The PDK used here is ASAP7 with modified .lib files: the timing, capacitance and power values were changed, while the .lef, .gds and wire RC files are unchanged. All results below are for the modified .lib, and differ from what the original PDK gives.

[config.mk]
export PLATFORM = asap7
export DESIGN_NAME = execution_stage_muldiv
export DESIGN_NICKNAME = d
export VERILOG_FILES = /design/src/rtl/execution_stage_muldiv_pkg.sv /design/src/rtl/execution_stage_muldiv_iter.sv /design/src/rtl/execution_stage_muldiv.sv
export SDC_FILE = /design/constraint.sdc
export NUM_CORES = 2
export LEC_CHECK = 0
export BUFFER_PORTS_ARGS = -buffer_cell BUFx2_ASAP7_75t_R
export CORE_UTILIZATION = 54
export CORNER = WC
export DETAILED_ROUTE_END_ITERATION = 12
export GPL_ROUTABILITY_DRIVEN = 1
export PLACE_DENSITY = 0.78
export SLEW_MARGIN = 20
export SYNTH_ARGS = -nofsm -noshare
export SYNTH_HDL_FRONTEND = slang
export SYNTH_SLANG_ARGS = --single-unit
export WC_NLDM_LIB_FILES = /design/modified/asap7sc7p5t_AO_RVT_SS_nldm_211120.lib /design/modified/asap7sc7p5t_INVBUF_RVT_SS_nldm_220122.lib /design/modified/asap7sc7p5t_OA_RVT_SS_nldm_211120.lib /design/modified/asap7sc7p5t_SIMPLE_RVT_SS_nldm_211120.lib /design/modified/asap7sc7p5t_SEQ_RVT_SS_nldm_220123.lib
[constraint.sdc]
# times in ps, capacitances in fF
create_clock -name CLK -period 12190 [get_ports CLK]
set_clock_uncertainty 10 [all_clocks]
set_input_delay 1828.5 -clock CLK [delete_from_list [all_inputs] [get_ports CLK]]
set_output_delay 1828.5 -clock CLK [all_outputs]
set_load 5 [all_outputs]
[src/rtl/execution_stage_muldiv_pkg.sv]
// Shared definitions for the RV32IM execute stage.
//   - ALU opcode encodings (0-11 base integer, 16-23 M extension)
//   - FSM state encoding for the multi-cycle sequencer
//   - is_multicycle(): true for ops that go through the iterative unit
package execution_stage_muldiv_pkg;

  localparam logic [4:0] OpAdd    = 5'd0;
  localparam logic [4:0] OpSub    = 5'd1;
  localparam logic [4:0] OpSll    = 5'd2;
  localparam logic [4:0] OpSlt    = 5'd3;
  localparam logic [4:0] OpSltu   = 5'd4;
  localparam logic [4:0] OpXor    = 5'd5;
  localparam logic [4:0] OpSrl    = 5'd6;
  localparam logic [4:0] OpSra    = 5'd7;
  localparam logic [4:0] OpOr     = 5'd8;
  localparam logic [4:0] OpAnd    = 5'd9;
  localparam logic [4:0] OpLui    = 5'd10;
  localparam logic [4:0] OpAuipc  = 5'd11;
  localparam logic [4:0] OpMul    = 5'd16;
  localparam logic [4:0] OpMulh   = 5'd17;
  localparam logic [4:0] OpMulhsu = 5'd18;
  localparam logic [4:0] OpMulhu  = 5'd19;
  localparam logic [4:0] OpDiv    = 5'd20;
  localparam logic [4:0] OpDivu   = 5'd21;
  localparam logic [4:0] OpRem    = 5'd22;
  localparam logic [4:0] OpRemu   = 5'd23;

  typedef enum logic [1:0] {StIdle, StRun, StFix} state_e;

  // Divide/remainder always iterate; multiplies only without the fast multiplier.
  function automatic logic is_multicycle(input logic [4:0] op, input logic fast_mul);
    is_multicycle = (op[4:3] == 2'b10) && (op[2] || !fast_mul);
  endfunction

endpackage

[src/rtl/execution_stage_muldiv_iter.sv]
// Iterative radix-2 multiply / restoring-divide core.
//   i_clk, i_rst      clock, synchronous active-high reset
//   i_abort           drop the operation in flight
//   i_hold            freeze iteration
//   i_start           latch operands (magnitudes + signs) and begin XLEN steps
//   i_mop             M-op index: opcode - 16 (MUL..REMU)
//   i_a, i_b          raw operands
//   o_last            the final step happens on the coming edge
//   o_result          sign-corrected, op-selected result (valid once stepping is done)
module execution_stage_muldiv_iter #(
  parameter int unsigned XLEN = 32
) (
  input  logic            i_clk,
  input  logic            i_rst,
  input  logic            i_abort,
  input  logic            i_hold,
  input  logic            i_start,
  input  logic [2:0]      i_mop,
  input  logic [XLEN-1:0] i_a,
  input  logic [XLEN-1:0] i_b,
  output logic            o_last,
  output logic [XLEN-1:0] o_result
);

  localparam int unsigned CntW = $clog2(XLEN) + 1;

  logic            r_run;
  logic [CntW-1:0] r_cnt;
  logic [XLEN-1:0] r_hi, r_lo, r_b;
  logic [2:0]      r_mop;
  logic            r_sa, r_sb, r_bzero;

  // Operand signedness: MUL/MULH/DIV/REM signed both; MULHSU signed A only.
  logic w_sgn_a, w_sgn_b, w_sa, w_sb;
  assign w_sgn_a = i_mop[2] ? !i_mop[0] : (i_mop != 3'd3);
  assign w_sgn_b = i_mop[2] ? !i_mop[0] : !i_mop[1];
  assign w_sa    = w_sgn_a & i_a[XLEN-1];
  assign w_sb    = w_sgn_b & i_b[XLEN-1];

  // r_hi:r_lo is product (mul) or remainder:dividend/quotient (div).
  logic [XLEN:0] w_sum, w_shift, w_diff;
  assign w_sum   = {1'b0, r_hi} + {1'b0, r_b};
  assign w_shift = {r_hi, r_lo[XLEN-1]};
  assign w_diff  = w_shift - {1'b0, r_b};

  always_ff @(posedge i_clk) begin
    if (i_rst || i_abort) begin
      r_run <= 1'b0;
      r_cnt <= '0;
    end else if (i_start && !i_hold) begin
      r_run   <= 1'b1;
      r_cnt   <= CntW'(XLEN);
      r_hi    <= '0;
      r_lo    <= w_sa ? -i_a : i_a;
      r_b     <= w_sb ? -i_b : i_b;
      r_sa    <= w_sa;
      r_sb    <= w_sb;
      r_bzero <= (i_b == '0);
      r_mop   <= i_mop;
    end else if (r_run && !i_hold) begin
      r_cnt <= r_cnt - CntW'(1);
      if (r_cnt == CntW'(1)) r_run <= 1'b0;
      if (!r_mop[2]) begin
        if (r_lo[0]) begin
          r_hi <= w_sum[XLEN:1];
          r_lo <= {w_sum[0], r_lo[XLEN-1:1]};
        end else begin
          r_hi <= {1'b0, r_hi[XLEN-1:1]};
          r_lo <= {r_hi[0], r_lo[XLEN-1:1]};
        end
      end else if (!w_diff[XLEN]) begin
        r_hi <= w_diff[XLEN-1:0];
        r_lo <= {r_lo[XLEN-2:0], 1'b1};
      end else begin
        r_hi <= w_shift[XLEN-1:0];
        r_lo <= {r_lo[XLEN-2:0], 1'b0};
      end
    end
  end

  assign o_last = r_run && (r_cnt == CntW'(1)) && !i_hold;

  logic [2*XLEN-1:0] w_prod;
  logic [XLEN-1:0]   w_quo, w_rem;
  assign w_prod = (r_sa ^ r_sb) ? -{r_hi, r_lo} : {r_hi, r_lo};
  // x/0 gives all-ones quotient regardless of sign; the remainder falls out
  // as the dividend naturally. MIN/-1 needs no special case either.
  assign w_quo  = r_bzero ? '1 : ((r_sa ^ r_sb) ? -r_lo : r_lo);
  assign w_rem  = r_sa ? -r_hi : r_hi;

  always_comb begin
    o_result = '0;
    case (r_mop)
      3'd0:                o_result = w_prod[XLEN-1:0];
      3'd1, 3'd2, 3'd3:    o_result = w_prod[2*XLEN-1:XLEN];
      3'd4, 3'd5:          o_result = w_quo;
      default:             o_result = w_rem;
    endcase
  end

endmodule

[src/rtl/execution_stage_muldiv.sv]
// RV32IM execute stage with integrated EX/MEM pipeline register.
//   CLK, RST                   clock, synchronous active-high reset
//   STALL/CLEAR_EXECUTION_STAGE  hold outputs and FSM / flush with bubble
//   VALID_IN, PC_IN, RD_ADDRESS_IN, RS1_DATA, RS2_DATA, IMM_OUTPUT, OP_B_SELECT,
//   ALU_INSTRUCTION            instruction from decode
//   DATA_CACHE_*_IN, WRITE_BACK_MUX_SELECT_IN, RD_WRITE_ENABLE_IN  passed through
//   EXECUTION_BUSY             combinational stall request to the hazard unit
//   *_OUT                      registered EX/MEM outputs
module execution_stage_muldiv
  import execution_stage_muldiv_pkg::*;
#(
  parameter int unsigned XLEN     = 32,
  parameter bit          FAST_MUL = 1'b1
) (
  input  logic            CLK,
  input  logic            RST,
  input  logic            STALL_EXECUTION_STAGE,
  input  logic            CLEAR_EXECUTION_STAGE,
  input  logic            VALID_IN,
  input  logic [XLEN-1:0] PC_IN,
  input  logic [4:0]      RD_ADDRESS_IN,
  input  logic [XLEN-1:0] RS1_DATA,
  input  logic [XLEN-1:0] RS2_DATA,
  input  logic [XLEN-1:0] IMM_OUTPUT,
  input  logic            OP_B_SELECT,
  input  logic [4:0]      ALU_INSTRUCTION,
  input  logic [2:0]      DATA_CACHE_READ_IN,
  input  logic [1:0]      DATA_CACHE_WRITE_IN,
  input  logic            WRITE_BACK_MUX_SELECT_IN,
  input  logic            RD_WRITE_ENABLE_IN,
  output logic            EXECUTION_BUSY,
  output logic            VALID_OUT,
  output logic [4:0]      RD_ADDRESS_OUT,
  output logic [XLEN-1:0] ALU_OUT,
  output logic [2:0]      DATA_CACHE_READ_OUT,
  output logic [1:0]      DATA_CACHE_WRITE_OUT,
  output logic [XLEN-1:0] DATA_CACHE_WRITE_DATA_OUT,
  output logic            WRITE_BACK_MUX_SELECT_OUT,
  output logic            RD_WRITE_ENABLE_OUT
);

  localparam int unsigned ShW = $clog2(XLEN);

  state_e r_state;

  logic [XLEN-1:0] w_a, w_b, w_alu, w_core_res;
  logic [ShW-1:0]  w_shamt;
  logic            w_is_mc, w_start, w_last, w_load;

  assign w_a     = (ALU_INSTRUCTION == OpAuipc) ? PC_IN : RS1_DATA;
  assign w_b     = OP_B_SELECT ? IMM_OUTPUT : RS2_DATA;
  assign w_shamt = w_b[ShW-1:0];
  assign w_is_mc = is_multicycle(ALU_INSTRUCTION, FAST_MUL);
  assign w_start = (r_state == StIdle) && VALID_IN && w_is_mc;

  // Combinational multiplier; pruned when FAST_MUL=0.
  logic              w_fsa, w_fsb;
  logic [2*XLEN-1:0] w_fprod;
  assign w_fsa   = w_a[XLEN-1] && (ALU_INSTRUCTION != OpMulhu);
  assign w_fsb   = w_b[XLEN-1] && (ALU_INSTRUCTION == OpMul || ALU_INSTRUCTION == OpMulh);
  assign w_fprod = {{XLEN{w_fsa}}, w_a} * {{XLEN{w_fsb}}, w_b};

  always_comb begin
    w_alu = '0;
    case (ALU_INSTRUCTION)
      OpAdd:   w_alu = w_a + w_b;
      OpSub:   w_alu = w_a - w_b;
      OpSll:   w_alu = w_a << w_shamt;
      OpSlt:   w_alu = {{(XLEN-1){1'b0}}, $signed(w_a) < $signed(w_b)};
      OpSltu:  w_alu = {{(XLEN-1){1'b0}}, w_a < w_b};
      OpXor:   w_alu = w_a ^ w_b;
      OpSrl:   w_alu = w_a >> w_shamt;
      OpSra:   w_alu = $signed(w_a) >>> w_shamt;
      OpOr:    w_alu = w_a | w_b;
      OpAnd:   w_alu = w_a & w_b;
      OpLui:   w_alu = w_b;
      OpAuipc: w_alu = w_a + w_b;
      OpMul:   w_alu = FAST_MUL ? w_fprod[XLEN-1:0] : '0;
      OpMulh, OpMulhsu, OpMulhu:
               w_alu = FAST_MUL ? w_fprod[2*XLEN-1:XLEN] : '0;
      default: w_alu = '0;
    endcase
  end

  execution_stage_muldiv_iter #(
    .XLEN(XLEN)
  ) u_iter (
    .i_clk   (CLK),
    .i_rst   (RST),
    .i_abort (CLEAR_EXECUTION_STAGE),
    .i_hold  (STALL_EXECUTION_STAGE),
    .i_start (w_start),
    .i_mop   (ALU_INSTRUCTION[2:0]),
    .i_a     (w_a),
    .i_b     (w_b),
    .o_last  (w_last),
    .o_result(w_core_res)
  );

  // Low in an unstalled FIX so decode advances on the retiring edge.
  assign EXECUTION_BUSY = VALID_IN && w_is_mc && !((r_state == StFix) && !STALL_EXECUTION_STAGE)
                          && !CLEAR_EXECUTION_STAGE;

  assign w_load = ((r_state == StIdle) && !w_start) || (r_state == StFix);

  always_ff @(posedge CLK) begin
    if (RST || CLEAR_EXECUTION_STAGE) begin
      r_state                   <= StIdle;
      VALID_OUT                 <= 1'b0;
      RD_ADDRESS_OUT            <= '0;
      ALU_OUT                   <= '0;
      DATA_CACHE_READ_OUT       <= '0;
      DATA_CACHE_WRITE_OUT      <= '0;
      DATA_CACHE_WRITE_DATA_OUT <= '0;
      WRITE_BACK_MUX_SELECT_OUT <= 1'b0;
      RD_WRITE_ENABLE_OUT       <= 1'b0;
    end else if (!STALL_EXECUTION_STAGE) begin
      unique case (r_state)
        StIdle: if (w_start) r_state <= StRun;
        StRun:  if (w_last) r_state <= StFix;
        StFix:  r_state <= StIdle;
        default: r_state <= StIdle;
      endcase
      if (w_start) begin
        // Accept edge of a multi-cycle op: emit a bubble.
        VALID_OUT            <= 1'b0;
        RD_WRITE_ENABLE_OUT  <= 1'b0;
        DATA_CACHE_READ_OUT  <= '0;
        DATA_CACHE_WRITE_OUT <= '0;
      end else if (w_load) begin
        VALID_OUT                 <= VALID_IN;
        RD_ADDRESS_OUT            <= RD_ADDRESS_IN;
        ALU_OUT                   <= (r_state == StFix) ? w_core_res : w_alu;
        DATA_CACHE_READ_OUT       <= DATA_CACHE_READ_IN;
        DATA_CACHE_WRITE_OUT      <= DATA_CACHE_WRITE_IN;
        DATA_CACHE_WRITE_DATA_OUT <= RS2_DATA;
        WRITE_BACK_MUX_SELECT_OUT <= WRITE_BACK_MUX_SELECT_IN;
        RD_WRITE_ENABLE_OUT       <= RD_WRITE_ENABLE_IN;
      end
    end
  end

endmodule

[asap7_excerpts/config.mk]
# From asap7/config.mk (excerpt)
# A value set with ?= is a default, which the design's own settings replace.
export DONT_USE_CELLS          = *x1p*_ASAP7* *xp*_ASAP7*
export DONT_USE_CELLS          += SDF* ICG*
export IO_PLACER_H             ?= M4
export IO_PLACER_V             ?= M5
export PLACE_DENSITY ?= 0.60
export MIN_ROUTING_LAYER       ?= M2
export MIN_CLK_ROUTING_LAYER   ?= M4
export MAX_ROUTING_LAYER       ?= M7
[asap7_excerpts/tech.lef]
# From asap7/lef/asap7_tech_1x_201209.lef (excerpt)
LAYER M1
  TYPE ROUTING ;
  DIRECTION VERTICAL ;
  PITCH 0.036 ;
  WIDTH 0.018 ;
END M1
LAYER M2
  TYPE ROUTING ;
  DIRECTION HORIZONTAL ;
  WIDTH 0.018 ;
  PITCH 0.045 0.036 ;
END M2
LAYER M3
  TYPE ROUTING ;
  DIRECTION VERTICAL ;
  PITCH 0.036 ;
  WIDTH 0.018 ;
END M3
LAYER M4
  TYPE ROUTING ;
  DIRECTION HORIZONTAL ;
  PITCH 0.048 ;
  WIDTH 0.024 ;
END M4
LAYER M5
  TYPE ROUTING ;
  DIRECTION VERTICAL ;
  PITCH 0.048 ;
  WIDTH 0.024 ;
END M5
LAYER M6
  TYPE ROUTING ;
  DIRECTION HORIZONTAL ;
  PITCH 0.064 ;
  WIDTH 0.032 ;
END M6
LAYER M7
  TYPE ROUTING ;
  DIRECTION VERTICAL ;
  PITCH 0.064 ;
  WIDTH 0.032 ;
  TYPE ROUTING ;
  DIRECTION VERTICAL ;
END M7
# From asap7/lef/asap7sc7p5t_28_R_1x_220121a.lef (excerpt)
SITE asap7sc7p5t
  CLASS CORE ;
  SIZE 0.054 BY 0.270 ;
END asap7sc7p5t
[asap7_excerpts/setRC.tcl]
# From asap7/setRC.tcl (excerpt)
# kohm/um and fF/um, for estimates until the routed wires are extracted.
set_layer_rc -layer M2 -resistance 4.62311E-02 -capacitance 1.84542E-01
set_layer_rc -layer M3 -resistance 3.63251E-02 -capacitance 1.53955E-01
set_layer_rc -layer M4 -resistance 2.03083E-02 -capacitance 1.89434E-01
set_layer_rc -layer M5 -resistance 1.93005E-02 -capacitance 1.71593E-01
set_layer_rc -layer M6 -resistance 1.18619E-02 -capacitance 1.76146E-01
set_layer_rc -layer M7 -resistance 1.25311E-02 -capacitance 1.47030E-01
set_wire_rc -signal -resistance 3.23151E-02 -capacitance 1.73323E-01
set_wire_rc -clock -resistance 5.13971E-02 -capacitance 1.44549E-01
[asap7_excerpts/modified/cells.lib]
/* modified .lib (not the original values) */
/* An excerpt, not the whole library; the values are the modified ones that the flow read. It holds,
   for a selection of cell families, the type with the most instances after synthesis. Some cells of
   the worst setup path after layout are included. Delay tables are given for some arcs of that
   path, cut to the rows and columns near its slews and loads. Where several tables fit an arc's
   edges, the slowest sets its delay; tables that set no delay on this path are left out. Further
   tables are examples, with their first few index points only. All files have the units and
   conditions of the first. Everything else is left out. */
/* /design/modified/asap7sc7p5t_AO_RVT_SS_nldm_211120.lib (modified) */
library (asap7sc7p5t_AO_RVT_SS_nldm_211120) {
  delay_model : table_lookup;
  capacitive_load_unit (1,ff);
  leakage_power_unit : "1pW";
  time_unit : "1ps";
  voltage_unit : "1V";
  input_threshold_pct_fall : 50;
  input_threshold_pct_rise : 50;
  nom_voltage : 0.63;
  output_threshold_pct_fall : 50;
  output_threshold_pct_rise : 50;
  slew_lower_threshold_pct_fall : 10;
  slew_lower_threshold_pct_rise : 10;
  slew_upper_threshold_pct_fall : 90;
  slew_upper_threshold_pct_rise : 90;
  lu_table_template (delay_template_7x7_x1) {
    variable_1 : input_net_transition;
    variable_2 : total_output_net_capacitance;
  }
  cell (AO21x1_ASAP7_75t_R) {
    area : 0.08748;
    leakage_power () {
      value : 2425.27;
    }
    pin (Y) {
      direction : output;
      function : "(A1 * A2) + (B)";
    }
    pin (A1) {
      direction : input;
      capacitance : 0.483636;
    }
    pin (A2) {
      direction : input;
      capacitance : 0.496557;
    }
    pin (B) {
      direction : input;
      capacitance : 0.497393;
    }
  }
  cell (AO221x1_ASAP7_75t_R) {
    area : 0.1458;
    pin (Y) {
      direction : output;
      function : "(A1 * A2) + (B1 * B2) + (C)";
      timing () {
        related_pin : "A2";
        timing_sense : positive_unate;
        timing_type : combinational;
        when : "(A1 * B1 * !B2 * !C)";
        cell_fall (delay_template_7x7_x1) {
          index_1 ("20, 40");
          index_2 ("0.72, 1.44");
          values ( \
            "83.6982, 93.3498", \
            "90.4823, 100.165" \
          );
        }
      }
    }
    pin (A1) {
      direction : input;
      capacitance : 0.410926;
    }
    pin (A2) {
      direction : input;
      capacitance : 0.380388;
    }
    pin (B1) {
      direction : input;
      capacitance : 0.454637;
    }
    pin (B2) {
      direction : input;
      capacitance : 0.423997;
    }
    pin (C) {
      direction : input;
      capacitance : 0.421021;
    }
  }
}
/* /design/modified/asap7sc7p5t_INVBUF_RVT_SS_nldm_220122.lib (modified) */
library (asap7sc7p5t_INVBUF_RVT_SS_nldm_211120) {
  lu_table_template (delay_template_7x7_x1) {
    variable_1 : input_net_transition;
    variable_2 : total_output_net_capacitance;
  }
  power_lut_template (power_template_7x7_x1) {
    variable_1 : input_transition_time;
    variable_2 : total_output_net_capacitance;
  }
  cell (BUFx2_ASAP7_75t_R) {
    area : 0.0729;
    leakage_power () {
      value : 1923.62;
    }
    pin (Y) {
      direction : output;
      function : "A";
    }
    pin (A) {
      direction : input;
      capacitance : 0.42546;
    }
  }
  cell (BUFx6f_ASAP7_75t_R) {
    area : 0.1458;
    pin (Y) {
      direction : output;
      function : "A";
      timing () {
        related_pin : "A";
        timing_sense : positive_unate;
        timing_type : combinational;
        cell_fall (delay_template_7x7_x1) {
          index_1 ("20, 40, 80");
          index_2 ("5.76, 11.52, 23.04");
          values ( \
            "57.6246, 67.7302, 85.6216", \
            "69.9822, 80.0348, 97.8623", \
            "88.5769, 99.2294, 117.468" \
          );
        }
      }
    }
    pin (A) {
      direction : input;
      capacitance : 0.940162;
    }
  }
  cell (INVx1_ASAP7_75t_R) {
    area : 0.04374;
    leakage_power () {
      value : 657.657;
    }
    pin (Y) {
      direction : output;
      function : "!A";
      internal_power () {
        related_pin : "A";
        rise_power (power_template_7x7_x1) {
          index_1 ("5, 10");
          index_2 ("0.72, 1.44");
          values ( \
            "0.135189, 0.137275", \
            "0.131324, 0.134299" \
          );
        }
      }
    }
    pin (A) {
      direction : input;
      capacitance : 0.578766;
    }
  }
  cell (INVx2_ASAP7_75t_R) {
    area : 0.05832;
    pin (Y) {
      direction : output;
      function : "!A";
      timing () {
        related_pin : "A";
        timing_sense : negative_unate;
        timing_type : combinational;
        cell_fall (delay_template_7x7_x1) {
          index_1 ("160, 320");
          index_2 ("11.52, 23.04");
          values ( \
            "138.845, 196.987", \
            "190.918, 273.392" \
          );
        }
      }
    }
    pin (A) {
      direction : input;
      capacitance : 1.10936;
    }
  }
}
/* /design/modified/asap7sc7p5t_OA_RVT_SS_nldm_211120.lib (modified) */
library (asap7sc7p5t_OA_RVT_SS_nldm_211120) {
  lu_table_template (delay_template_7x7_x1) {
    variable_1 : input_net_transition;
    variable_2 : total_output_net_capacitance;
  }
  cell (OA211x2_ASAP7_75t_R) {
    area : 0.11664;
    pin (Y) {
      direction : output;
      function : "(A1 * B * C) + (A2 * B * C)";
      timing () {
        related_pin : "C";
        timing_sense : positive_unate;
        timing_type : combinational;
        when : "(A1 * A2 * B)";
        cell_fall (delay_template_7x7_x1) {
          index_1 ("20, 40");
          index_2 ("1.44, 2.88");
          values ( \
            "84.9607, 93.8325", \
            "95.4268, 104.249" \
          );
        }
      }
    }
    pin (A1) {
      direction : input;
      capacitance : 0.389165;
    }
    pin (A2) {
      direction : input;
      capacitance : 0.414007;
    }
    pin (B) {
      direction : input;
      capacitance : 0.31385;
    }
    pin (C) {
      direction : input;
      capacitance : 0.322634;
    }
  }
  cell (OA21x2_ASAP7_75t_R) {
    area : 0.10206;
    leakage_power () {
      value : 3768.48;
    }
    pin (Y) {
      direction : output;
      function : "(A1 * B) + (A2 * B)";
    }
    pin (A1) {
      direction : input;
      capacitance : 0.441184;
    }
    pin (A2) {
      direction : input;
      capacitance : 0.466915;
    }
    pin (B) {
      direction : input;
      capacitance : 0.457183;
    }
  }
}
/* /design/modified/asap7sc7p5t_SIMPLE_RVT_SS_nldm_211120.lib (modified) */
library (asap7sc7p5t_SIMPLE_RVT_SS_nldm_211120) {
  lu_table_template (delay_template_7x7_x1) {
    variable_1 : input_net_transition;
    variable_2 : total_output_net_capacitance;
  }
  power_lut_template (power_template_7x7_x1) {
    variable_1 : input_transition_time;
    variable_2 : total_output_net_capacitance;
  }
  cell (AND2x2_ASAP7_75t_R) {
    area : 0.08748;
    leakage_power () {
      value : 2348.8;
    }
    pin (Y) {
      direction : output;
      function : "(A * B)";
      timing () {
        related_pin : "A";
        timing_sense : positive_unate;
        timing_type : combinational;
        cell_fall (delay_template_7x7_x1) {
          index_1 ("40, 80");
          index_2 ("1.44, 2.88, 5.76");
          values ( \
            "46.1194, 51.2793, 60.0543", \
            "59.3398, 64.7556, 73.7156" \
          );
        }
      }
      internal_power () {
        related_pin : "B";
        rise_power (power_template_7x7_x1) {
          index_1 ("5, 10");
          index_2 ("1.44, 2.88, 5.76");
          values ( \
            "0.19161, 0.199959, 0.207374", \
            "0.189267, 0.197063, 0.20468" \
          );
        }
      }
    }
    pin (A) {
      direction : input;
      capacitance : 0.375897;
    }
    pin (B) {
      direction : input;
      capacitance : 0.411926;
    }
  }
  cell (FAx1_ASAP7_75t_R) {
    area : 0.20412;
    leakage_power () {
      value : 5058.36;
    }
    pin (CON) {
      direction : output;
      function : "(!A * !B) + (!A * !CI) + (!B * !CI)";
      internal_power () {
        related_pin : "CI";
        when : "(!A * B)";
        rise_power (power_template_7x7_x1) {
          index_1 ("5, 10");
          index_2 ("0.72, 1.44");
          values ( \
            "0.223082, 0.223876", \
            "0.221722, 0.223094" \
          );
        }
      }
    }
    pin (SN) {
      direction : output;
      function : "(A * B * !CI) + (A * !B * CI) + (!A * B * CI) + (!A * !B * !CI)";
      timing () {
        related_pin : "CON";
        timing_sense : negative_unate;
        timing_type : combinational_fall;
        when : "(A * B * !CI)";
        cell_fall (delay_template_7x7_x1) {
          index_1 ("40, 80, 160");
          index_2 ("0.72, 1.44");
          values ( \
            "29.3064, 36.7917", \
            "39.0836, 49.4276", \
            "51.7192, 66.2371" \
          );
        }
      }
    }
    pin (A) {
      direction : input;
      capacitance : 1.88319;
    }
    pin (B) {
      direction : input;
      capacitance : 2.06054;
    }
    pin (CI) {
      direction : input;
      capacitance : 1.56363;
    }
  }
  cell (NAND2x1_ASAP7_75t_R) {
    area : 0.08748;
    leakage_power () {
      value : 928.109;
    }
    pin (Y) {
      direction : output;
      function : "(!A) + (!B)";
      timing () {
        related_pin : "B";
        timing_sense : negative_unate;
        timing_type : combinational;
        cell_rise (delay_template_7x7_x1) {
          index_1 ("10, 20, 40");
          index_2 ("0.72, 1.44, 2.88");
          values ( \
            "18.289, 24.7764, 37.1554", \
            "22.9879, 29.2388, 41.7456", \
            "30.2682, 38.4979, 51.3815" \
          );
        }
      }
    }
    pin (A) {
      direction : input;
      capacitance : 0.961895;
    }
    pin (B) {
      direction : input;
      capacitance : 0.961422;
    }
  }
  cell (NOR2x1_ASAP7_75t_R) {
    area : 0.08748;
    leakage_power () {
      value : 2137;
    }
    pin (Y) {
      direction : output;
      function : "(!A * !B)";
      timing () {
        related_pin : "A";
        timing_sense : negative_unate;
        timing_type : combinational;
        cell_rise (delay_template_7x7_x1) {
          index_1 ("5, 10, 20");
          index_2 ("0.72, 1.44, 2.88");
          values ( \
            "19.9409, 26.5906, 39.7447", \
            "22.2748, 28.9738, 42.182", \
            "26.3151, 33.0642, 46.3527" \
          );
        }
      }
    }
    pin (A) {
      direction : input;
      capacitance : 1.01542;
    }
    pin (B) {
      direction : input;
      capacitance : 1.03211;
    }
  }
  cell (OR2x2_ASAP7_75t_R) {
    area : 0.08748;
    leakage_power () {
      value : 1781.12;
    }
    pin (Y) {
      direction : output;
      function : "(A) + (B)";
    }
    pin (A) {
      direction : input;
      capacitance : 0.529798;
    }
    pin (B) {
      direction : input;
      capacitance : 0.54524;
    }
  }
  cell (OR3x1_ASAP7_75t_R) {
    area : 0.08748;
    pin (Y) {
      direction : output;
      function : "(A) + (B) + (C)";
      timing () {
        related_pin : "C";
        timing_sense : positive_unate;
        timing_type : combinational;
        cell_fall (delay_template_7x7_x1) {
          index_1 ("20, 40");
          index_2 ("0.72, 1.44, 2.88");
          values ( \
            "67.1202, 75.1257, 88.2168", \
            "72.4442, 80.4401, 93.4866" \
          );
        }
      }
    }
    pin (A) {
      direction : input;
      capacitance : 0.61508;
    }
    pin (B) {
      direction : input;
      capacitance : 0.572211;
    }
    pin (C) {
      direction : input;
      capacitance : 0.572795;
    }
  }
  cell (XNOR2x2_ASAP7_75t_R) {
    area : 0.16038;
    leakage_power () {
      value : 2722.37;
    }
    pin (Y) {
      direction : output;
      function : "(A * B) + (!A * !B)";
      timing () {
        related_pin : "A";
        timing_sense : positive_unate;
        timing_type : combinational;
        when : "B";
        cell_fall (delay_template_7x7_x1) {
          index_1 ("20, 40");
          index_2 ("1.44, 2.88, 5.76");
          values ( \
            "68.1887, 76.7644, 90.5766", \
            "75.6482, 84.0623, 97.8603" \
          );
        }
      }
    }
    pin (A) {
      direction : input;
      capacitance : 0.911213;
    }
    pin (B) {
      direction : input;
      capacitance : 0.867379;
    }
  }
}
/* /design/modified/asap7sc7p5t_SEQ_RVT_SS_nldm_220123.lib (modified) */
library (asap7sc7p5t_SEQ_RVT_SS_nldm_220123) {
  lu_table_template (delay_template_7x7) {
    variable_1 : input_net_transition;
    variable_2 : total_output_net_capacitance;
  }
  cell (DFFHQNx1_ASAP7_75t_R) {
    area : 0.2916;
    leakage_power () {
      value : 3368.62;
    }
    pin (QN) {
      direction : output;
      function : "IQN";
      timing () {
        related_pin : "CLK";
        timing_sense : non_unate;
        timing_type : rising_edge;
        cell_rise (delay_template_7x7) {
          index_1 ("5, 10");
          index_2 ("0.72, 1.44, 2.88");
          values ( \
            "81.9833, 91.0763, 105.966", \
            "84.1336, 93.2204, 108.117" \
          );
        }
      }
    }
    pin (CLK) {
      direction : input;
      capacitance : 0.424306;
    }
    pin (D) {
      direction : input;
      capacitance : 0.49849;
    }
    ff (IQN,IQNN) {
      clocked_on : "CLK";
      next_state : "!D";
    }
  }
}
(results with the modified .lib)
### Word level (Yosys, flattened, before mapping)

Index checks and enable logic that the tools add are counted.
Widths: inputs -> output; s select.

* input bits: 151
* output and inout bits: 78
* register bits: 188

* multipliers: 1
* add/sub/neg operators: 10
* mux-type cells: 38
* shift operators: 3
* bitwise operators: 9
* reduce and logical (&&, ||, !) cells: 41
* eq/ne operators: 28
* order comparisons: 2

Operator list (number)
* $mux 32: 16
* $pmux 32 s13: 1
* $neg 32->32: 4
* $pmux 32 s3: 1
* $lt 32x32->1: 2
* $mul 33x33->64: 1
* $mux 64: 1
* $neg 64->64: 1
* $add 32x32->33: 1
* $sub 33x32->33: 1
* $add 32x32->32: 1
* $and 32x32->32: 1
* $logic_not 32->1: 1
* $or 32x32->32: 1
* $shl 32x5->32: 1
* $shr 32x5->32: 1
* $sshr 32x5->32: 1
* $sub 32x32->32: 1
* $xor 32x32->32: 1
* $eq 5x3->1 const B: 4
* $eq 5x4->1 const B: 4
* $eq 5x5->1 const B: 4
* $logic_and 1x1->1: 14
* $mux 6: 2
* 29 further kinds: 66

### Logic depth before layout (Yosys ltp)

* word-level depth: 8
* depth in mapped cells: 43
* depth with buffers taken out: 34

### By module

From an unflattened synthesis, not the netlist that was laid out.

* cells, all modules: 9063
* area, all modules: 965.604 um^2

Modules (own cells, without submodules)
* execution_stage_muldiv: cells an instance 7186, area each 742.807 um^2, instances 1
* execution_stage_muldiv_iter: cells an instance 1877, area each 222.797 um^2, instances 1

### Worst setup path before layout

Ideal clock, no wire load.

* path type: input port to flip-flop
* from: input port ALU_INSTRUCTION[4]
* to: register ALU_OUT[31]
* data arrival time: 5530.4 ps
* stages: 40
* setup time: 12.6 ps
* setup slack: 6637.0 ps
* cells stage by stage: BUFx4f > OR2x2 > OR3x1 > BUFx2 > BUFx2 > AO21x1 > BUFx2 > BUFx2 > BUFx2 > BUFx2 > BUFx2 > BUFx2 > NAND2x1 > FAx1 > XNOR2x2 > XNOR2x2 > OR2x2 > NOR2x1 > [4 not listed] > INVx1 > FAx1 > INVx1 > FAx1 > INVx1 > FAx1 > XNOR2x2 > XNOR2x2 > XNOR2x2 > XNOR2x2 > XNOR2x2 > XNOR2x2 > XNOR2x2 > XNOR2x2 > XNOR2x2 > AO221x1 > OA211x2 > BUFx2

* cells in the longest elaborated chain, start to end: 7

Ends and longest elaborated chain
* start, declared: RTL line execution_stage_muldiv.sv:26 `input logic [4:0] ALU_INSTRUCTION,`
* branches (longest 7 deep; another with $mul 33x33->64)
* end signal, assigned: RTL line execution_stage_muldiv.sv:133 `ALU_OUT <= (r_state == StFix) ? w_core_res : w_alu;`
* end, declared: RTL line execution_stage_muldiv.sv:34 `output logic [XLEN-1:0] ALU_OUT,`

Parallel ways; which one is timed is not known.
A chain may end at the register's enable or synchronous reset.

### Worst setup path in the final report

* from: input port ALU_INSTRUCTION[3]
* to: register ALU_OUT[31]

Same word-level chain as after synthesis.

### The excerpt's cells in the synthesized netlist

Cells by type
* INVx1: number 1973, area of all instances 86.299 um^2
* AND2x2: number 1177, area of all instances 102.964 um^2
* FAx1: number 1059, area of all instances 216.163 um^2
* BUFx2: number 684, area of all instances 49.864 um^2
* AO21x1: number 642, area of all instances 56.162 um^2
* XNOR2x2: number 525, area of all instances 84.200 um^2
* NAND2x1: number 409, area of all instances 35.779 um^2
* NOR2x1: number 232, area of all instances 20.295 um^2
* OA21x2: number 219, area of all instances 22.351 um^2
* OR2x2: number 195, area of all instances 17.059 um^2
* DFFHQNx1: number 188, area of all instances 54.821 um^2
* OA211x2: number 178, area of all instances 20.762 um^2
* AO221x1: number 168, area of all instances 24.494 um^2
* OR3x1: number 141, area of all instances 12.335 um^2
* BUFx6f: number 2, area of all instances 0.292 um^2
* types not in the excerpt (27): number 1023, area of all instances 131.191 um^2
* total: number 8815, area of all instances 935.030 um^2

### Cell delays on the worst setup path of the routed design

Loads are pin plus wire capacitance. Wire resistance can move a delay away from a plain table lookup.

* path type: input port to flip-flop
* arrival at the input port: 1828.5 ps

Arcs
* BUFx2: pins A->Y, edges rise->rise, wire delay to the input 0.0 ps, input transition 0.1 ps, fanout 1, output load 0.54 fF, arc delay 34.5 ps
* BUFx3: pins A->Y, edges rise->rise, wire delay to the input 0.0 ps, input transition 18.8 ps, fanout 29, output load 20.69 fF, arc delay 121.6 ps
* INVx2: pins A->Y, edges rise->fall, wire delay to the input 3.9 ps, input transition 197.0 ps, fanout 16, output load 13.77 fF, arc delay 162.3 ps
* OR3x1: pins A->Y, edges fall->fall, wire delay to the input 1.7 ps, input transition 191.5 ps, fanout 8, output load 5.54 fF, arc delay 152.5 ps
* BUFx3: pins A->Y, edges fall->fall, wire delay to the input 0.8 ps, input transition 103.9 ps, fanout 19, output load 19.45 fF, arc delay 145.0 ps
* AO21x2: pins A2->Y, edges fall->fall, wire delay to the input 5.4 ps, input transition 146.2 ps, fanout 16, output load 13.23 fF, arc delay 176.4 ps
* BUFx3: pins A->Y, edges fall->fall, wire delay to the input 2.7 ps, input transition 142.2 ps, fanout 9, output load 6.98 fF, arc delay 126.1 ps
* BUFx6f: pins A->Y, edges fall->fall, wire delay to the input 2.1 ps, input transition 64.8 ps, fanout 10, output load 10.86 fF, arc delay 87.5 ps
* BUFx6f: pins A->Y, edges fall->fall, wire delay to the input 7.7 ps, input transition 58.2 ps, fanout 14, output load 11.96 fF, arc delay 86.8 ps
* AND2x2: pins A->Y, edges fall->fall, wire delay to the input 5.5 ps, input transition 57.0 ps, fanout 1, output load 2.23 fF, arc delay 54.5 ps
* FAx1: pins B->CON, edges fall->rise, wire delay to the input 0.2 ps, input transition 27.5 ps, fanout 1, output load 0.65 fF, arc delay 44.6 ps
* FAx1: pins CON->SN, edges rise->fall, wire delay to the input 0.0 ps, input transition 64.6 ps, fanout 1, output load 0.79 fF, arc delay 36.2 ps
* [17 not listed]
* AND2x2: pins B->Y, edges rise->rise, wire delay to the input 0.3 ps, input transition 54.7 ps, fanout 4, output load 2.93 fF, arc delay 52.7 ps
* INVx1: pins A->Y, edges rise->fall, wire delay to the input 0.2 ps, input transition 32.4 ps, fanout 1, output load 0.46 fF, arc delay 23.7 ps
* OA21x2: pins A1->Y, edges fall->fall, wire delay to the input 0.0 ps, input transition 22.1 ps, fanout 2, output load 1.25 fF, arc delay 55.9 ps
* OR3x1: pins C->Y, edges fall->fall, wire delay to the input 0.1 ps, input transition 23.4 ps, fanout 1, output load 1.04 fF, arc delay 71.6 ps
* NAND2x1: pins B->Y, edges fall->rise, wire delay to the input 0.1 ps, input transition 31.9 ps, fanout 2, output load 1.40 fF, arc delay 34.2 ps
* AO22x1: pins B1->Y, edges rise->rise, wire delay to the input 0.2 ps, input transition 40.8 ps, fanout 1, output load 1.05 fF, arc delay 71.3 ps
* AOI211x1: pins B->Y, edges rise->fall, wire delay to the input 0.1 ps, input transition 43.4 ps, fanout 3, output load 3.79 fF, arc delay 70.4 ps
* OA21x2: pins A2->Y, edges fall->fall, wire delay to the input 0.8 ps, input transition 170.9 ps, fanout 3, output load 1.94 fF, arc delay 104.0 ps
* OA211x2: pins A2->Y, edges fall->fall, wire delay to the input 0.1 ps, input transition 36.2 ps, fanout 1, output load 1.20 fF, arc delay 79.1 ps
* XNOR2x2: pins A->Y, edges fall->fall, wire delay to the input 0.2 ps, input transition 32.1 ps, fanout 1, output load 0.49 fF, arc delay 67.1 ps
* AO221x1: pins A2->Y, edges fall->fall, wire delay to the input 0.0 ps, input transition 21.5 ps, fanout 1, output load 0.42 fF, arc delay 80.2 ps
* OA211x2: pins C->Y, edges fall->fall, wire delay to the input 0.0 ps, input transition 34.7 ps, fanout 1, output load 0.81 fF, arc delay 88.8 ps

* data arrival time: 5273.0 ps
* data required time: 12377.2 ps
* setup slack: 7104.2 ps

(results with the modified .lib)
==> results.ini <==
[final_layout]
num-fill-cells=8417
diodes=0
multiInputGateArea_sq_um=744.3
final_util_pct=55.10
drive_gt1_share_pct=38.24
seqCellArea_sq_um=54.89
areaGrowthSynthToFinish_pct=1.219
layout.nets=9822

[job]
maxCapViolCount=0

[timing]
relSlewSlack_pct=16.75
tns_ps=0
hold_viol=0
period_needed_ps=5086
setup_violations=0
max_clock_freq_ghz=0.1966
slew_violations=0
rsz0062_at_grt=no
worstMarginPinSlew_ps=266.4
setup_ws_ps=7104
post-route-period-util_pct=41.72

[setup_path]
startpoint_type=primary input
cp.required_ps=12377
endpoint_kind=flip-flop
critical-path-slowest-cell=FAx1
max_stage_delay_ps=206
cp_max_fo=29
critical_path_class=primary input to flip-flop
arrival_ps=5273
rr_startpoint=u_iter.r_hi[6]$_SDFFCE_PP0P_
rr_endpoint=u_iter.r_hi[14]$_SDFFCE_PP0P_
ff2ff_path_depth=17
r2r_setup_slack_ps=10234
crit_path_start=ALU_INSTRUCTION[3]

[route]
first_pass_iters=6
drt-total-wl_um=27220
vias=75100
wl_m2_um=7172
wl_m4_um=5534
routedWlPerCell_um=3.021
drc=0
initialDrtViolationCount=2143
postRouteAntennaNets=0
wl_m3_um=12690
vias_per_cell=8.337

[placement]
hpwl_um=21960
io_buffers=228
place.gp.congestion=0.6969
pre_cts_slack_ps=6969

[synthesis]
synth.most_common_cell=INVx1
ys_seq_area_share_pct=5.863
ys.flop_type=DFFHQNx1
synth-seq-cells=188
synth_commonest_cells=1973 x INVx1, 1177 x AND2x2, 1059 x FAx1
synth_top_area_share_pct=23.12
synthArstFlopShare_pct=0
ys_warn_count=1
syn-cell-area_sq_um=935.0
yosys.area.top_type=FAx1
synthCells=8815
synth.distinct_cells=42
synth_top_cells_by_area=FAx1 23%, AND2x2 11%, INVx1 9.2%, XNOR2x2 9.0%, AO21x1 6.0%
syn_area_per_cell_sq_um=0.1061
mappedNetlistNets=10030

[hold_path]
hold_path.class=flip-flop to flip-flop
holdPathEnd=u_iter.r_lo[16]$_DFFE_PP_
hold_start=u_iter.r_lo[16]$_DFFE_PP_
min_delay_path_depth=1

[clock_network]
root_buffer=BUFx8
path_clk_slew_ps=42
postCtsResizedCells=0
clock-sinks=188
cts_setup_buffers=0
cts_made_buffers=17
clock_latency_ps=223
cts.path.max_buffers=2
cts_hold_buf=0
htreeDepth=4
cts_tree=built

[floorplanning]
pin_count=229
die_y_um=43.61
die_w_um=43.61
die_area_sq_um=1902
core_sq_um=1718
rows=153
initial_core_util_pct=54.44

[global_route]
grt_pass1_vias=68830
grt_overflow=0
track_usage_pct=16.92
grt_max_degree=72
grt_pass1_wl_um=40070

[outcome]
run_status=finished clean

[flip-flops by register name, indices dropped and copies added, names as in the netlist]
name                       cells
u_iter.r_cnt                   6
u_iter.r_hi                   32
r_state                        2
WRITE_BACK_MUX_SELECT_OUT      1
DATA_CACHE_READ_OUT            3
u_iter.r_mop                   3
u_iter.r_run                   1
ALU_OUT                       32
u_iter.r_b                    32
DATA_CACHE_WRITE_OUT           2
RD_WRITE_ENABLE_OUT            1
u_iter.r_sb                    1
u_iter.r_sa                    1
u_iter.r_bzero                 1
VALID_OUT                      1
u_iter.r_lo                   32
DATA_CACHE_WRITE_DATA_OUT     32
RD_ADDRESS_OUT                 5
[metrics by stage]
step	hold slack [ps]	area (sq um)	instances
after floorplan	100.2	935.0	8815
after global placement	105.6	932.5	8916
after detailed placement	107.4	935.1	8943
after CTS	107.8	943.2	8975
after global routing	111.7	946.4	9008
final	108.8	946.4	9008
[layer usage]
layer  share of wire, %  track usage (%)
M2                   26            36.05
M3                   47            33.14
M4                   20            8.050
M5                  6.0            5.608
M6                 0.35           0.1067
M7                 0.33           0.4706
[cells by family (layout without fill, tap and decap cells)]
| family | Yosys count | in the layout | synth area share (%) |
|---|---|---|---|
| adder cells (fa/ha/maj) | 1244 | 1244 | 25.71 |
| AND/OR/NAND/NOR | 2470 | 2470 | 23.43 |
| XOR/XNOR | 705 | 705 | 12.09 |
| AO/OA/AOI/OAI | 1547 | 1547 | 18.29 |
| buffers and inverters | 2661 | 2471 | 14.62 |
| flip-flops | 188 | 188 | 5.863 |
[worst max-delay path by stage]
stage | to | slack [ps] | depth (start not counted)
after floorplan | ALU_OUT[31]$_SDFFE_PP0P_ | 6637 | 40
after global placement | ALU_OUT[31]$_SDFFE_PP0P_ | 7046 | 35
after detailed placement | ALU_OUT[31]$_SDFFE_PP0P_ | 6969 | 35
after CTS | ALU_OUT[31]$_SDFFE_PP0P_ | 7185 | 35
after global routing | ALU_OUT[31]$_SDFFE_PP0P_ | 7025 | 38
final | ALU_OUT[31]$_SDFFE_PP0P_ | 7104 | 38
[cell type report]
| cell class | count | share of cell area, % |
|---|---|---|
| multi-input cells | 5966 | 78.65 |
| well taps | 383 | 1.180 |
| inverters | 1973 | 9.152 |
| clock buffers | 18 | 0.5685 |
| flip-flops and latches | 188 | 5.800 |
| repair buffers | 466 | 4.366 |
| clock inverters | 14 | 0.2865 |
[layout by cell type (no fill, tap or decap), types with 185 or more instances in the layout]
cell | netlist | layout
AND2x2 | 1177 | 1177
AND3x1 | 186 | 186
AO21x1 | 642 | 589
BUFx2 | 684 | 259
FAx1 | 1059 | 1059
INVx1 | 1973 | 1962
MAJx2 | 185 | 185
NAND2x1 | 409 | 409
NOR2x1 | 232 | 232
OA21x2 | 219 | 219
OR2x2 | 195 | 195
XNOR2x2 | 525 | 525
[worst max-delay path: cells and delay by family]
family	cells	cell delay (ps)
compound gates	8	726
xor+xnor	2	216
simple gates	5	365
fa+ha+maj	8	879
buf+inv	15	1224
Power is left out: the tool's default activity adds up to more than one toggle a clock period on the data nets, which glitch-free logic cannot reach.
